$ cat src/rtl/rr_mux_arbiter.sv
// rr_mux_arbiter: round-robin N:1 arbiter steering data through a MUX2 tree into a valid/ready output register.
// Optional burst lock per requester when RR_ARB_LOCK_EN is defined.
module mux2 #(
    parameter int W = 8
) (
    input  logic [W-1:0] a,
    input  logic [W-1:0] b,
    input  logic         s,
    output logic [W-1:0] y
);
    assign y = s ? b : a;
endmodule

module rr_mux_arbiter #(
    parameter int N  = 4,
    parameter int W  = 8,
    parameter int SW = $clog2(N)
) (
    input  logic          clk,
    input  logic          rst_n,
    input  logic [N-1:0]  req,
    input  logic [N*W-1:0] data_in,
`ifdef RR_ARB_LOCK_EN
    input  logic [N-1:0]  lock,
`endif
    output logic [N-1:0]  gnt,
    output logic [SW-1:0] sel,
    output logic          out_valid,
    output logic [W-1:0]  out_data,
    input  logic          out_ready
);
    typedef enum logic {EMPTY, FULL} state_t;
    state_t state, nxt;
    logic [SW-1:0] ptr, win, idx;
    logic hit, free, do_gnt;
    logic [W-1:0] node [2*N-1];
    assign out_valid = (state == FULL);
    assign free = ~out_valid | out_ready;
    // Scan from the highest offset down so the lowest offset from ptr wins.
    always_comb begin
        win = '0;
        hit = 1'b0;
        idx = '0;
        for (int o = N-1; o >= 0; o--) begin
            idx = ptr + SW'(o);
            if (req[idx]) begin
                win = idx;
                hit = 1'b1;
            end
        end
`ifdef RR_ARB_LOCK_EN
        if (lock[sel] && req[sel]) begin
            win = sel;
            hit = 1'b1;
        end
`endif
    end
    assign do_gnt = rst_n & free & hit;
    assign gnt = do_gnt ? (N'(1) << win) : '0;
    always_comb begin
        nxt = do_gnt ? FULL : (free ? EMPTY : state);
    end
    // Heap-ordered tree: leaves at N-1.., node j feeds from 2j+1/2j+2, root uses the MSB.
    for (genvar i = 0; i < N; i++) begin : g_leaf
        assign node[N-1+i] = data_in[i*W +: W];
    end
    for (genvar i = 0; i < N-1; i++) begin : g_node
        localparam int D = $clog2(i+2) - 1;
        mux2 #(.W(W)) u_mux (.a(node[2*i+1]), .b(node[2*i+2]), .s(win[SW-1-D]), .y(node[i]));
    end
    always_ff @(posedge clk or negedge rst_n) begin
        if (!rst_n) begin
            state    <= EMPTY;
            ptr      <= '0;
            sel      <= '0;
            out_data <= '0;
        end else begin
            state <= nxt;
            if (do_gnt) begin
                ptr      <= win + SW'(1);
                sel      <= win;
                out_data <= node[0];
            end
        end
    end
endmodule

$ cat config.mk
export PLATFORM = asap7
export DESIGN_NAME = rr_mux_arbiter
export DESIGN_NICKNAME = d
export VERILOG_FILES = /design/src/rtl/rr_mux_arbiter.sv
export SDC_FILE = /design/constraint.sdc
export NUM_CORES = 1
export LEC_CHECK = 0
export ABC_AREA = 1
export BUFFER_PORTS_ARGS = -buffer_cell BUFx2_ASAP7_75t_R
export CAP_MARGIN = 20
export CORE_MARGIN = 1
export CORE_UTILIZATION = 35
export CORNER = BC
export CTS_CLUSTER_SIZE = 25
export DETAILED_ROUTE_END_ITERATION = 10
export GPL_TIMING_DRIVEN = 0
export PLACE_DENSITY_LB_ADDON = 0.15
export SYNTH_ARGS = -nofsm -noshare
export SYNTH_HDL_FRONTEND = slang
export SYNTH_SLANG_ARGS = --single-unit
$ cat constraint.sdc
# times in ps, capacitances in fF
create_clock -name clk -period 649 [get_ports clk]
set_input_delay 64.9 -clock clk [delete_from_list [all_inputs] [get_ports clk]]
set_output_delay 64.9 -clock clk [all_outputs]
set_load 5 [all_outputs]
# [Yosys cells after proc, flatten, opt, wreduce, memory -nomap -nowiden]
# Cells that the tools add are included.
# Widths: inputs -> output; s select.
[classes] n_lt_le_gt_ge=4 addsub=4 mux=22 reduce_logical=1 n_bitwise=4 shift=1
[op_table] cell="$mux 8" count=3
[op_table] cell="$lt 2x3->1 const B" count=4
[op_table] cell="$mux 1" count=10
[op_table] cell="$bmux 1 s2" count=4
[op_table] cell="$mux 2" count=4
[op_table] cell="$add 2x1->2 const B" count=2
[op_table] cell="$add 2x2->2 const B" count=2
[op_table] cell="$mux 4" count=1
[op_table] cell="$shl 1x2->4 const A" count=1
[op_table] cell="$and 1x1->1" count=2
[op_table] cell="$reduce_bool 2->1" count=1
[op_table] cell="$not 1->1" count=1
[op_table] cell="$or 1x1->1" count=1
[totals] in_bits=39 reg_bits=13 output_inout_bits=15

# [Longest topological paths before layout]
[logic_depth] ltp_word=9 mapped_depth=12 mapped_depth_nobuf=12

# [Cells and area by module]
# From an unflattened synthesis, not the netlist that was laid out.
[unflattened] cells_unflattened=193 hier_area_um2=25.355
[modules_own_cells] module="rr_mux_arbiter" cells_each=115 instances=1 seq_area_each_um2=4.928 area_each_um2=14.157
[modules_own_cells] module="mux2" cells_each=26 instances=3 seq_area_each_um2=0.000 area_each_um2=3.732

# [Worst setup path after synthesis]
# OpenSTA, ideal clock, no wires.
[synth_timing] path_kind="register -> output" start="register ptr[0]" end="output port gnt[1]" path_stages_with_launch=12 path_buffers=0 required_time_ps=584.1 slack_ps=346.2 t_arrival_ps=237.9 path_cell_list="DFFASRHQNx1 > INVx3 > NAND2x1 > AOI21x1 > NOR2x2 > INVx1 > AOI21x1 > NAND2x2 > NAND2x2 > AND2x2 > NAND2x1 > INVx1"
[synth_between] elab_chain_cells=9 word_cells_on_any_way=22 classes_between="3 x add/sub; 1 x shift; 17 x mux; 1 x bitwise"
[synth_lines] item="from (decl)" line_no="34" text="logic [SW-1:0] ptr, win, idx;"
[synth_lines] item="from (signal assigned)" line_no="80" text="ptr <= win + SW'(1);"
[synth_lines] item="$add 2x2->2" line_no="45" text="idx = ptr + SW'(o);"
[synth_lines] item="$bmux 1 s2" line_no="46" text="if (req[idx]) begin"
[synth_lines] item="$mux 1 (not written as such)" line_no="46"
[synth_lines] item="$mux 2 or $mux 1 (tied branches) (4 in a row)" line_no="46"
[synth_lines] item="$shl 1x2->4 or $and 1x1->1 (tied branches)" line_no="59, 58"
[synth_lines] item="$mux 4 *" line_no="59" text="assign gnt = do_gnt ? (N'(1) << win) : '0;"
[synth_lines] item="to (decl)" line_no="26" text="output logic [N-1:0] gnt,"
# Mark *: on every way between the ends. The rest lies on a longest branch, timed or not. The select of a mux whose other input is x is not followed.

# [Final worst setup path]
# Ends and elaborated chain as after synthesis.

==> reports/qor.yml <==
synth:
  synth_area_sq_um: 21.3
  ys_warn_count: 1
  ys_types: 24
  ys_ff_latch: 13
  ys_seq_area_frac: 0.231
  syn_inst: 183
  avgSynthCellArea_sq_um: 0.117
cells_and_area:
  fin_cells: 308
  diodes: 0
  syn_to_final_growth_pct: 29.6
  fin_area_sq_um: 27.6
  finalNetCount: 292
  drive_above_1_share: 0.389
clock_network:
  cts_buffers: 3
  clockBufferDepth: 2
  cts_htree_levels: 1
  tritoncts: "built"
  cts_hold_buf: 0
  cts_setup_buffers: 0
  clk_latency_ps: 31
  cts_resized: 0
  path_clk_slew_ps: 19
  cts_root_buffer: "BUFx2"
  clock_sinks: 13
grt:
  track_usage: 0.0583
  grt_pass1_wl_um: 743
  grt_overflow: 0
  grt_max_degree: 15
  grt_pass1_vias: 1749
worst_setup_path:
  path_class: "reg -> out"
  cp_slowest_cell: "DFFASRHQNx1"
  cp.buffers_inverters: 4
  arrival_ps: 301
  start_kind: "flop"
  crit_path_cell_trace: "INVx3, NAND2x1, AOI21x1, NOR2x2, INVx1, AOI21x1, NAND2x2, NAND2x2, AND2x2, NAND2x1, INVx1, BUFx2"
  end_kind: "primary output"
  crit_start: "ptr[0]$_DFFE_PN0P_"
  required_ps: 584
  cp_top_family: "simple AND/OR/NAND/NOR gates"
  cpPeakStageDelay_ps: 56
  crit_fanout: 10
  r2r_slack_ps: 378
  reg2reg_from: "ptr[0]$_DFFE_PN0P_"
detailed_routing:
  drc: 0
  drtIter0Drc: 15
  vias: 1655
  first_pass_iters: 2
  post_drt_wl_per_cell_um: 1.40
  ant_nets: 0
  viasPerCell: 5.37
  routed_wl_um: 431
sta:
  setup_viol: 0
  rsz0062_at_grt: "false"
  final.setup_skew_ps: 2.33
  clock.fmax_mhz: 2730
  finalSetupTns_ps: 0
  timing.final.crit_share: 0.564
  relSlewSlack: 0.836
  finalCriticalPeriod_ps: 366
  fin_hold_ws_ps: 36.2
  drv_slew: 0
  final-hold-violation-count: 0
  worst_slew_pin_slew_ps: 52.5
  setup_ws_ps: 283
placement:
  pre_cts_slack_ps: 310
  gp_congestion: 0.523
  detailed_place_hpwl_um: 365
  dpl.cell_count: 304
  placed_area_sq_um: 27.4
  portBuffers: 53
hold_path:
  hold_class: "in -> async"
pwr:
  p_leak_nw: 15.0
  vdd_ir_drop_max_mv: 3.05
  powerDensity_nw_per_um2: 16000
die:
  std_cell_rows: 28
  core_sq_um: 58.8
  die_h_um: 9.81
  io_pins: 54
  die_x_um: 9.81
  start_util: 0.363
  fp.dieArea_sq_um: 96.2
flow_run:
  drv_cap: 0
run_status:
  status: "finished, final reports clean"
cell usage in the layout, fill, tap and decap left out, drive strengths merged:
master / n
BUF: 61
INV: 36
NAND2: 36
AOI21: 31
NOR2: 23
OAI21: 13
DFFASRHQN: 13
TIEHI: 13
OR2: 7
OA21: 4
AND3: 4
AND2: 4
AO21: 2
NAND3: 2
XNOR2: 1
XOR2: 1
AND4: 1
logic make-up (layout without fill, tap and decap cells):
kind of cell / count (synthesis) / in the layout / synth area share
and+or+nand+nor: 77 / 77 / 0.373
AOI/OAI and AO/OA: 50 / 50 / 0.268
buffers and inverters: 40 / 97 / 0.110
DFF: 13 / 13 / 0.231
xor gates and xnor gates: 2 / 2 / 0.0164
other: 1 / 13 / 0.00205
Yosys cell counts:
library cell / count / area (sq um)
NOR2x2: 3 / 0.437
TIEHIx1: 1 / 0.0437
NOR2x1: 20 / 1.75
BUFx12f: 2 / 0.525
BUFx2: 1 / 0.0729
OAI21x1: 13 / 1.52
NAND3x1: 2 / 0.321
AND4x1: 1 / 0.102
AO21x1: 2 / 0.175
AOI21x1: 31 / 3.62
NAND2x2: 14 / 2.04
OR2x2: 7 / 0.612
INVx3: 1 / 0.0729
OA21x2: 4 / 0.408
INVx2: 4 / 0.233
BUFx3: 1 / 0.0875
XNOR2x1: 1 / 0.175
AND2x4: 1 / 0.146
INVx1: 31 / 1.36
XOR2x1: 1 / 0.175
NAND2x1: 22 / 1.92
AND2x2: 3 / 0.262
DFFASRHQNx1: 13 / 4.93
AND3x1: 4 / 0.350
layer usage:
| layer | routed length [um] | track usage |
|---|---|---|
| M2 | 166 | 0.115 |
| M3 | 201 | 0.121 |
| M4 | 32 | 0.0222 |
| M5 | 31 | 0.0249 |
| M6 | 0 | 0 |
| M7 | 0 | 0 |
worst paths after layout:
check	endpoint	depth (start not counted)
setup / recovery	gnt[1]	12
hold / removal	sel[0]$_DFFE_PN0P_	1
min in group clk	out_valid$_DFFE_PN0P_	2
setup reg to reg	out_data[6]$_DFFE_PN0P_	12
max in group asynchronous	out_data[4]$_DFFE_PN0P_	1
hold reg to reg	out_valid$_DFFE_PN0P_	1
where the power goes:
| group | switching [mW] | total, mW | leakage, nW | internal (mW) |
|---|---|---|---|---|
| registers | 0.00871 | 0.0606 | 1.52 | 0.0519 |
| clock network | 0.0101 | 0.0183 | 0.174 | 0.00821 |
| logic | 0.232 | 0.364 | 13.3 | 0.132 |
| total | 0.251 | 0.443 | 15.0 | 0.192 |
stage by stage:
| step | power (mW) | util |
|---|---|---|
| final | 0.443 | 0.470 |
| after global routing | 0.463 | 0.470 |
| after CTS | 0.447 | 0.470 |
| after detailed placement | 0.429 | 0.465 |
| after global placement | 0.428 | 0.465 |
| after floorplan | 0.380 | - |
flip-flops by register name, indices dropped and copies added, names as in the netlist:
name       cells
out_data       8
out_valid      1
ptr            2
sel            2
layout make-up:
type | count | area (sq um)
Tap cell | 56 | 1.63
Sequential cell | 13 | 4.93
Tie cell | 13 | 0.569
Multi-Input combinational cell | 129 | 14.0
Clock buffer | 4 | 0.292
Fill cell | 368 | 31.1
Timing Repair Buffer | 53 | 3.86
Buffer | 4 | 0.685
Inverter | 36 | 1.66
Power figures use the tool's default switching activity.
